## config.mk

```make
export PLATFORM = asap7
export DESIGN_NAME = uart_rx
export DESIGN_NICKNAME = d
export VERILOG_FILES = /design/src/rtl/uart_rx.sv
export SDC_FILE = /design/constraint.sdc
export NUM_CORES = 1
export LEC_CHECK = 0
export CORE_UTILIZATION = 27
export CORNER = TC
export CTS_CLUSTER_DIAMETER = 8
export DETAILED_ROUTE_END_ITERATION = 10
export DONT_BUFFER_PORTS = 1
export SLEW_MARGIN = 20
export SYNTH_ARGS = -nofsm -noshare
export SYNTH_HDL_FRONTEND = slang
export SYNTH_SLANG_ARGS = --single-unit
```

## constraint.sdc

```tcl
# times in ps, capacitances in fF
create_clock -name clk -period 545 [get_ports clk]
set_clock_uncertainty 15 [all_clocks]
set_input_delay 54.5 -clock clk [delete_from_list [all_inputs] [get_ports clk]]
set_output_delay 54.5 -clock clk [all_outputs]
set_load 5 [all_outputs]
```

## src/rtl/uart_rx.sv

```systemverilog
// 8N1 / 8-bit-plus-parity UART receiver with mid-bit sampling and one-cycle valid strobe.
// Outputs hold until the next frame; a held-low line (break) yields a single errored frame.
module uart_rx #(
    parameter int CLK_FREQ = 100000000,
    parameter int BAUD     = 115200,
    parameter int PARITY   = 0
) (
    input  logic       rst,
    input  logic       clk,
    input  logic       rx,
    output logic [7:0] data,
    output logic       valid,
    output logic       frame_err,
    output logic       parity_err,
    output logic       busy
);

    localparam int CPB  = CLK_FREQ / BAUD;
    localparam int HALF = (CPB - 1) / 2;
    localparam int TW   = (CPB > 1) ? $clog2(CPB) : 1;
    localparam logic [TW-1:0] HALF_T = TW'(HALF);
    localparam logic [TW-1:0] LAST_T = TW'(CPB - 1);

    typedef enum logic [2:0] {IDLE, START, DATA, PAR, STOP} state_t;

    state_t        state;
    logic          rx_meta;
    logic          rx_s;
    logic          rx_d;
    logic [TW-1:0] timer;
    logic [2:0]    bitidx;
    logic [7:0]    shreg;
    logic          perr;

    function automatic logic par_mismatch(input logic [7:0] d, input logic p);
        logic x;
        x = ^d ^ p;
        return (PARITY == 2) ? ~x : x;
    endfunction

    // Two-flop synchronizer plus one delayed copy for falling-edge detection.
    always_ff @(posedge clk or posedge rst) begin
        if (rst) begin
            rx_meta <= 1'b1;
            rx_s    <= 1'b1;
            rx_d    <= 1'b1;
        end else begin
            rx_meta <= rx;
            rx_s    <= rx_meta;
            rx_d    <= rx_s;
        end
    end

    always_ff @(posedge clk or posedge rst) begin
        if (rst) begin
            state      <= IDLE;
            timer      <= '0;
            bitidx     <= '0;
            shreg      <= '0;
            perr       <= 1'b0;
            data       <= '0;
            valid      <= 1'b0;
            frame_err  <= 1'b0;
            parity_err <= 1'b0;
            busy       <= 1'b0;
        end else begin
            valid <= 1'b0;
            case (state)
                IDLE: begin
                    // Only a high-to-low transition arms, so a held break cannot retrigger.
                    if (rx_d && !rx_s) begin
                        state <= START;
                        timer <= '0;
                        busy  <= 1'b1;
                    end
                end
                START: begin
                    if (timer == HALF_T) begin
                        timer <= '0;
                        if (rx_s) begin
                            state <= IDLE;
                            busy  <= 1'b0;
                        end else begin
                            state  <= DATA;
                            bitidx <= '0;
                            perr   <= 1'b0;
                        end
                    end else begin
                        timer <= timer + 1'b1;
                    end
                end
                DATA: begin
                    if (timer == LAST_T) begin
                        timer  <= '0;
                        shreg  <= {rx_s, shreg[7:1]};
                        bitidx <= bitidx + 1'b1;
                        if (bitidx == 3'd7) begin
                            state <= (PARITY != 0) ? PAR : STOP;
                        end
                    end else begin
                        timer <= timer + 1'b1;
                    end
                end
                PAR: begin
                    if (timer == LAST_T) begin
                        timer <= '0;
                        perr  <= par_mismatch(shreg, rx_s);
                        state <= STOP;
                    end else begin
                        timer <= timer + 1'b1;
                    end
                end
                STOP: begin
                    // Leaving mid stop bit lets an immediately following start edge be caught.
                    if (timer == LAST_T) begin
                        timer      <= '0;
                        state      <= IDLE;
                        busy       <= 1'b0;
                        valid      <= 1'b1;
                        data       <= shreg;
                        frame_err  <= ~rx_s;
                        parity_err <= (PARITY != 0) && perr;
                    end else begin
                        timer <= timer + 1'b1;
                    end
                end
                default: begin
                    state <= IDLE;
                    busy  <= 1'b0;
                end
            endcase
        end
    end

endmodule
```

==> results.cfg, run 1 <==
[final_layout]
nNetsFinal = 230
antennaDiodeCount = 0
drive_above_1_share = 0.247
stdcell_count = 301
fin_area_um2 = 32.4
area_growth_pct = 14.3

[route]
wl_m4_um = 31
drt-vias-per-instance = 5.88
drt_first_pass_iters = 4
ant_nets = 0
m3WireLength_um = 235
top_layer_used = M5
drt_iter0_drc = 68
drc_errors = 0
dr_total_vias = 1770
avgRoutedWirePerCell_um = 1.52
wl_m2_um = 181
wl_um = 459

[placed_design]
place_congestion = 0.517
dpl_cell_area_um2 = 31.5
placedCellCount = 290
pre_cts_slack_ps = 178
dpl.hpwl_um = 338
portBuffers = 0

[logic_synthesis]
yosys-top-cells-area = DFFASRHQNx1, AOI21x1, AND2x2
synth_commonest_cells = DFFASRHQNx1, AND2x2, INVx1, AOI21x1, OR3x1
syn_inst = 185
synth_ff_type = DFFASRHQNx1
ys_seq_area_frac = 0.508
synth_most_common_cell = DFFASRHQNx1
avgSynthCellArea_um2 = 0.153
syn_area_um2 = 28.4
synth.distinct_cells = 32
synth_top_area_frac = 0.508
synth_top_area_cell = DFFASRHQNx1
ys_warn_count = 1
synth.ff_latch_count = 38
synthArstFlopShare = 1.00

[sta]
max_freq_ghz = 2.72
fin_ws_ps = 178
min_period_ps = 367
relSlewSlack = 0.517
setup_viol = 0
hold_violations = 0
fin_setup_tns_ps = 0
drv_slew = 0
fin_crit_sh = 0.674
rsz0062_at_grt = false
tightest_slew_ps = 155

[critical_path]
required_ps = 564
end_kind = flop
cp_max_fo = 11
cp_cell_sequence = OR2x2 -> OR5x2 -> OR5x1 -> AND2x2 -> AOI21x1
cp-startpoint = timer[6]
timing.rr.end = data[0]
crit_end = data[0]
cpPeakStageDelay_ps = 89
cp-start-kind = flop
r2r_start = timer[6]
reg2reg_setup_slack_ps = 178
crit_arrival_ps = 386
crit_slowest_cell = DFFASRHQNx1
crit_type = flop to flop
r2r_cells = 5

[clocking]
cts_made_buffers = 5
cts_resized = 0
cts.path.max_buffers = 2
clkLatencyLatePin_ps = 52
cts-root-buf = BUFx2
cts.sinks = 38
tritoncts = done
cts.clk_slew.worst_paths_ps = 33
htree_levels = 2

[worst_hold_path]
hp-class = primary input to asynchronous set/reset pin

[floorplanning]
die_w_um = 12.2
fp.dieH_um = 12.2
die-area_um2 = 150
core_area_um2 = 102
fp-row-count = 37
ios = 15
initial_utilization = 0.278

[power]
comb_power_share = 0.404
seqPwrFrac = 0.388
switchingPower_mw = 0.0848
p_clk_frac = 0.208
power.leakage_nw = 20.3
swShare = 0.416
intPower_mw = 0.119
powerDensity_nw_per_um2 = 6280
peakVddDrop_uv = 1920

[job]
drv_cap = 0

[run_status]
status = complete, no violations

[global_routing]
first_global_vias = 1677
grt_use_total = 0.0401
grt_max_degree = 22
grt_pass1_wl_um = 774
grt_overflow = 0
[power groups by stage]
stage	clock network (mW)	registers (mW)	logic (mW)
5_1_grt	0.0459	0.0799	0.0863
2_1_floorplan	0	0.0756	0.0802
4_1_cts	0.0436	0.0789	0.0820
3_3_place_gp	0	0.0809	0.0812
3_5_place_dp	0	0.0810	0.0814
6_report	0.0425	0.0790	0.0823
[layer usage]
layer | up-vias | track usage
M1 | 667 | -
M2 | 1022 | 0.0883
M3 | 68 | 0.0798
M4 | 13 | 0.0152
M5 | 0 | 0.0130
M6 | 0 | 0
M7 | - | 0
[repair_timing]
action                    in CTS  in global routing
hold buffers                   3                  1
hold endpoints to repair       1                  1
setup buffers                  0                  0
[per-stage QoR]
| step | hold slack (ps) | total power, mW | utilization |
|---|---|---|---|
| after floorplan | 29.1 | 0.156 | - |
| after global placement | 29.2 | 0.162 | 0.309 |
| after detailed placement | 29.2 | 0.162 | 0.309 |
| after CTS | 1.86 | 0.204 | 0.317 |
| after global routing | 11.0 | 0.212 | 0.318 |
| final | 16.1 | 0.204 | 0.318 |
[worst min path at each step]
| stage | from | endpoint | cells past startpoint |
|---|---|---|---|
| after floorplan | rx | rx_meta | 0 |
| after global placement | rx | rx_meta | 0 |
| after detailed placement | rx | rx_meta | 0 |
| after CTS | rst | timer[4] | 1 |
| after global routing | rx | rx_meta | 3 |
| final | rst | timer[4] | 2 |
[worst max-delay path: cells and delay by family, from the launching register on]
| family | cells | cell delay [ps] |
|---|---|---|
| AO/OA/AOI/OAI | 1 | 12 |
| AND/OR/NAND/NOR | 4 | 229 |
| flip-flops | 1 | 89 |
[layout make-up]
class	count	area [um^2]
Inverter	22	1.01
Clock inverter	1	0.0729
Timing Repair Buffer	5	0.379
Clock buffer	6	0.539
Multi-Input combinational cell	116	12.2
Tie cell	39	1.71
Sequential cell	38	14.4
Tap cell	74	2.16
Fill cell	485	69.5
[state kept, by name (all words and copies together), names as in the netlist]
register   count
frame_err      1
timer         10
valid          1
shreg          8
rx_d           1
data           8
bitidx         3
rx_s           1
rx_meta        1
busy           1
state          3
[kinds of logic (layout without fill, tap and decap cells)]
kind of cell	after synthesis	in the layout	share of synthesized area
flip-flops	38	38	0.508
other	2	39	0.00308
AND/OR/NAND/NOR	66	66	0.214
AO/OA/AOI/OAI	46	46	0.192
XOR/XNOR	4	4	0.0226
buffers and inverters	29	34	0.0602
[placed cells by master, fill, tap and decap left out, types with 2 or more instances in the layout]
master / instances
TIEHIx1: 38
OR3x1: 10
OAI21x1: 7
OR4x1: 4
DFFASRHQNx1: 38
XOR2x2: 3
AND2x2: 25
OA21x2: 5
AND3x1: 7
NAND2x1: 5
AO221x1: 2
AO21x1: 4
AO22x1: 2
OA211x2: 2
OR5x1: 3
BUFx2: 9
AOI21x1: 20
OR2x2: 5
INVx1: 21
NOR2x1: 4
(Power assumes the default switching activity.)
==> inputs of run 2 (changes only) <==
==> constraint.sdc (replaced) <==
# times in ps, capacitances in fF
create_clock -name clk -period 314 [get_ports clk]
set_clock_uncertainty 15 [all_clocks]
set_input_delay 31.4 -clock clk [delete_from_list [all_inputs] [get_ports clk]]
set_output_delay 31.4 -clock clk [all_outputs]
set_load 5 [all_outputs]
==> run 2 against run 1 <==
Compared with the run above:
- via count rose by 7.5%
- first-iteration DRC count fell by 24%
- maximum frequency rose by 20%
- setup slack got worse by 170 ps
- highest routed layer unchanged
- clock-buffer cell count did not move
==> results.cfg, run 2 (synthesis gave the netlist of run 1 again) <==
[run_status]
status = complete, no violations

[worst_hold_path]
hold_depth = 4
hp-class = primary input to flop

[placed_design]
placedCellCount = 310
portBuffers = 0
dpl.hpwl_um = 365
place_congestion = 0.559
dpl_cell_area_um2 = 33.4

[floorplanning]
die_w_um = 12.2
die-area_um2 = 150
core_area_um2 = 102
ios = 15
fp.dieH_um = 12.2
initial_utilization = 0.278
fp-row-count = 37

[sta]
tightest_slew_ps = 71.8
hold_violations = 0
min_period_ps = 305
fin_crit_sh = 0.972
drv_slew = 0
relSlewSlack = 0.776
max_freq_ghz = 3.28
setup_viol = 0
rsz0062_at_grt = false

[critical_path]
required_ps = 334
cpPeakStageDelay_ps = 90
end_kind = flop
cp_max_fo = 11
crit_slowest_cell = DFFASRHQNx1
crit_arrival_ps = 325
cp_cell_sequence = OR5x2 -> OR5x1 -> BUFx6f -> AND2x2 -> AOI21x1
r2r_cells = 5
path_delay_family = simple AND/OR/NAND/NOR gates
crit_buf_inv = 1
cp.depth = 5
cp-start-kind = flop
crit_type = flop to flop

[route]
avgRoutedWirePerCell_um = 1.48
drt_iter0_drc = 52
dr_total_vias = 1902
drt_first_pass_iters = 2
drt-vias-per-instance = 5.82
wl_um = 483
ant_nets = 0
drc_errors = 0

[power]
power.leakage_nw = 24.4
peakVddDrop_uv = 2840
totalPowerFinal_mw = 0.382
powerDensity_nw_per_um2 = 11000

[final_layout]
antennaDiodeCount = 0
drive_above_1_share = 0.324
largest_reg_flops = 10
final_core_util = 0.341
nNetsFinal = 255
area_growth_pct = 22.5
fillers = 502
fin_area_um2 = 34.7
top_register = timer
layout_common_cells = DFFASRHQNx1, TIEHIx1, AND2x2
top_regs = timer: 10 flops, data: 8 flops, shreg: 8 flops
stdcell_count = 327

[global_routing]
grt_overflow = 0
grt_pass1_wl_um = 821
first_global_vias = 1798
grt_use_total = 0.0421
grt_max_degree = 17

[clocking]
tritoncts = done
cts-root-buf = BUFx2
cts.sinks = 38
clkLatencyLatePin_ps = 54
cts_resized = 0
cts_made_buffers = 5
htree_levels = 2
cts.clk_slew.worst_paths_ps = 36
cts.path.max_buffers = 2

[job]
drv_cap = 0
## run 2: changes by cell type in the layout (fill, tap and decap cells not counted)
cell,previous run,this run
BUFx2,9,13
BUFx6f,0,1
AND2x2,25,24
AND2x4,0,1
BUFx3,1,21
INVx3,1,2
## run 2: metal layers
| layer | share of wire | up-vias | wire length, um | track usage |
|---|---|---|---|---|
| M2 | 0.43 | 1105 | 209 | 0.0974 |
| M4 | 0.043 | 16 | 21 | 0.0107 |
| M5 | 0.031 | 0 | 15 | 0.0166 |
| M1 | - | 718 | - | - |
| M3 | 0.49 | 63 | 236 | 0.0817 |
| M7 | 0 | - | 0 | 0 |
| M6 | 0 | 0 | 0 | 0 |
## run 2: report_power, final
part / switching (mW) / total (mW) / internal, mW
registers: 0.0173 / 0.129 / 0.111
logic: 0.0885 / 0.175 / 0.0862
clock network: 0.0490 / 0.0786 / 0.0295
total: 0.155 / 0.382 / 0.227
## run 2: final cells by class
class                   instances  area, um^2  share of cell area
flip-flops and latches         38        14.4               0.415
repair buffers                 30        2.57              0.0739
clock inverters                 2       0.146             0.00420
well taps                      74        2.16              0.0621
inverters                      22        1.01              0.0290
tie cells                      39        1.71              0.0491
clock buffers                   6       0.539              0.0155
multi-input cells             116        12.2               0.352
## run 2: worst register-to-register path: cells and delay by family (launching register included)
family	cells	stage delay, ps
flip-flops	1	90
buffers and inverters	1	27
AO/OA/AOI/OAI	1	12
AND/OR/NAND/NOR	3	143
## run 2: timing repair
action / CTS / global route
endpoints found under the hold margin: 13 / 0
setup buffers: 0 / 1
hold buffers: 8 / 0
endpoints found under the setup margin: 0 / 1
## run 2: through the flow
step	setup TNS, ps	hold slack [ps]	setup WS, ps
floorplan	-0.914	6.02	-0.183
global placement	0	6.09	12.8
detailed placement	0	6.09	10.7
CTS	0	5.13	4.84
global route	0	2.85	0.878
finish	0	7.87	8.76
## run 2: worst paths after layout
kind                          start         to  slack [ps]
setup reg to reg           timer[0]    data[5]           9
min in group asynchronous       rst    rx_meta           8
hold reg to reg             rx_meta       rx_s          31
max in group asynchronous       rst  bitidx[2]         210
setup / recovery           timer[0]    data[5]           9
hold / removal                   rx    rx_meta           8
==> inputs of run 3 (changes only) <==
--- a/config.mk
+++ b/config.mk
@@ -5,6 +5,7 @@
 export SDC_FILE = /design/constraint.sdc
 export NUM_CORES = 1
 export LEC_CHECK = 0
+export ABC_AREA = 1
 export CORE_UTILIZATION = 27
 export CORNER = TC
 export CTS_CLUSTER_DIAMETER = 8
==> run 3 against run 2 <==
Compared with the run above:
- critical path depth grew 2
- cell area grew 12%
- maximum frequency grew 6.1%
- largest cell class is now multi-input gates
- highest routed layer unchanged
==> results.cfg, run 3 <==
[logic_synthesis]
synth_commonest_cells = INVx1, DFFASRHQNx1, NOR2x1, OAI21x1, NAND2x1
synth_top_area_frac = 0.439
synth_ff_type = DFFASRHQNx1
synth.ff_latch_count = 38
synthArstFlopShare = 1.00
synth_top_area_cell = DFFASRHQNx1
ys_seq_area_frac = 0.439
avgSynthCellArea_um2 = 0.140
synth_most_common_cell = INVx1
ys_warn_count = 1
yosys-top-cells-area = DFFASRHQNx1, NOR2x1, OAI21x1
syn_area_um2 = 32.8
synth.distinct_cells = 28
syn_inst = 235

[route]
drc_errors = 0
avgRoutedWirePerCell_um = 1.39
wl_um = 519
drt-vias-per-instance = 5.28
drt_first_pass_iters = 3
drt_iter0_drc = 24
dr_total_vias = 1973
ant_nets = 0

[floorplanning]
core_area_um2 = 118
die_w_um = 13.0
fp-row-count = 40
fp.dieH_um = 13.0
ios = 15
initial_utilization = 0.277
die-area_um2 = 170

[critical_path]
crit_slowest_cell = DFFASRHQNx1
reg2reg_setup_slack_ps = 26
cpPeakStageDelay_ps = 87
r2r_start = state[1]
r2r_cells = 7
cp_max_fo = 8
cp-startpoint = state[1]
crit_end = shreg[4]
crit_buf_inv = 2
path_delay_family = simple AND/OR/NAND/NOR gates
cp_cell_sequence = INVx2 -> NAND2x2 -> NOR2x1 -> NAND2x2 -> INVx3 -> NOR2x1 -> AO21x2
timing.rr.end = shreg[4]
required_ps = 339
cp.depth = 7
crit_type = flop to flop
end_kind = flop
crit_arrival_ps = 313
cp-start-kind = flop

[sta]
max_freq_ghz = 3.48
setup_viol = 0
holdWs_ps = 4.68
fin_setup_tns_ps = 0
rsz0062_at_grt = false
drv_slew = 0
fin_crit_sh = 0.916
tightest_slew_ps = 164
min_period_ps = 288
hold_violations = 0
fin_ws_ps = 26.4
relSlewSlack = 0.486

[clocking]
cts_made_buffers = 5
cts.sinks = 38
htree_levels = 2
cts-root-buf = BUFx4
cts.path.max_buffers = 2
clkLatencyLatePin_ps = 56
cts_resized = 0
cts.clk_slew.worst_paths_ps = 24
tritoncts = done
post-cts-setup-buffers = 0

[power]
power.leakage_nw = 26.3
powerDensity_nw_per_um2 = 12500
peakVddDrop_uv = 7980

[final_layout]
top_register = timer
drive_above_1_share = 0.238
antennaDiodeCount = 0
fillers = 549
stdcell_count = 374
largest_reg_flops = 10
layout_common_cells = INVx1, DFFASRHQNx1, TIEHIx1
mostFrequentLayoutCell = INVx1
area_growth_pct = 18.1
final_core_util = 0.328
top_regs = timer: 10 flops, data: 8 flops, shreg: 8 flops
nNetsFinal = 296

[global_routing]
grt_overflow = 0
first_global_vias = 1911
grt_max_degree = 36
grt_pass1_wl_um = 889
grt_use_total = 0.0408

[job]
drv_cap = 0

[placed_design]
dpl.hpwl_um = 396
pre_cts_slack_ps = 21.4
portBuffers = 0
placedCellCount = 358
place_congestion = 0.518

[run_status]
status = complete, no violations

[worst_hold_path]
hp-class = primary input to asynchronous set/reset pin
run 3: worst min path at each step:
stage               cells past startpoint  slack, ps  endpoint  start
finish                                  5          5   rx_meta    rst
global route                            5          3   rx_meta    rst
CTS                                     5          4   rx_meta    rst
detailed placement                      0          6   rx_meta     rx
global placement                        0          6   rx_meta     rx
floorplan                               0          6   rx_meta     rx
run 3: final cells by class:
| class | count | area, um^2 | area share |
|---|---|---|---|
| Multi-Input combinational cell | 146 | 15.8 | 0.407 |
| Sequential cell | 38 | 14.4 | 0.371 |
| Tap cell | 80 | 2.33 | 0.0602 |
| Inverter | 46 | 2.08 | 0.0538 |
| Tie cell | 39 | 1.71 | 0.0440 |
| Timing Repair Buffer | 17 | 1.49 | 0.0383 |
| Clock buffer | 7 | 0.889 | 0.0229 |
| Clock inverter | 1 | 0.0875 | 0.00226 |
run 3: kinds of logic (layout without fill, tap and decap cells):
family	Yosys count	count (layout)	synth area share
flops	38	38	0.439
simple gates	86	86	0.273
compound gates	54	54	0.179
other cells	2	39	0.00266
xor+xnor	6	6	0.0293
buf+inv	49	71	0.0781
run 3: per-layer routing:
layer  share of wire  routed length (um)  track usage
M7                 0                   0            0
M6                 0                   0            0
M5             0.037                  19       0.0124
M2              0.44                 230        0.100
M3              0.47                 244       0.0782
M4             0.048                  25      0.00885
run 3: stage by stage:
stage	area [um^2]	total power, mW
finish	38.8	0.487
global route	38.8	0.507
CTS	38.8	0.490
detailed placement	37.2	0.385
global placement	37.2	0.383
floorplan	34.5	0.350
run 3: power by group:
part	internal (mW)	total, mW	switching [mW]
sequential	0.108	0.127	0.0183
combinational	0.0832	0.256	0.173
clock	0.0542	0.104	0.0499
total	0.246	0.487	0.241
run 3: worst register-to-register path, stage by stage (launching register included):
cell         delay (ps)
DFFASRHQNx1          87
INVx2                24
NAND2x2              22
NOR2x1               32
NAND2x2              36
INVx3                24
NOR2x1               14
AO21x2               18
run 3: timing repair:
item | 4_1_cts | 5_1_grt
endpoints found under the setup margin | 0 | 0
hold buffers | 8 | 0
endpoints found under the hold margin | 39 | 0
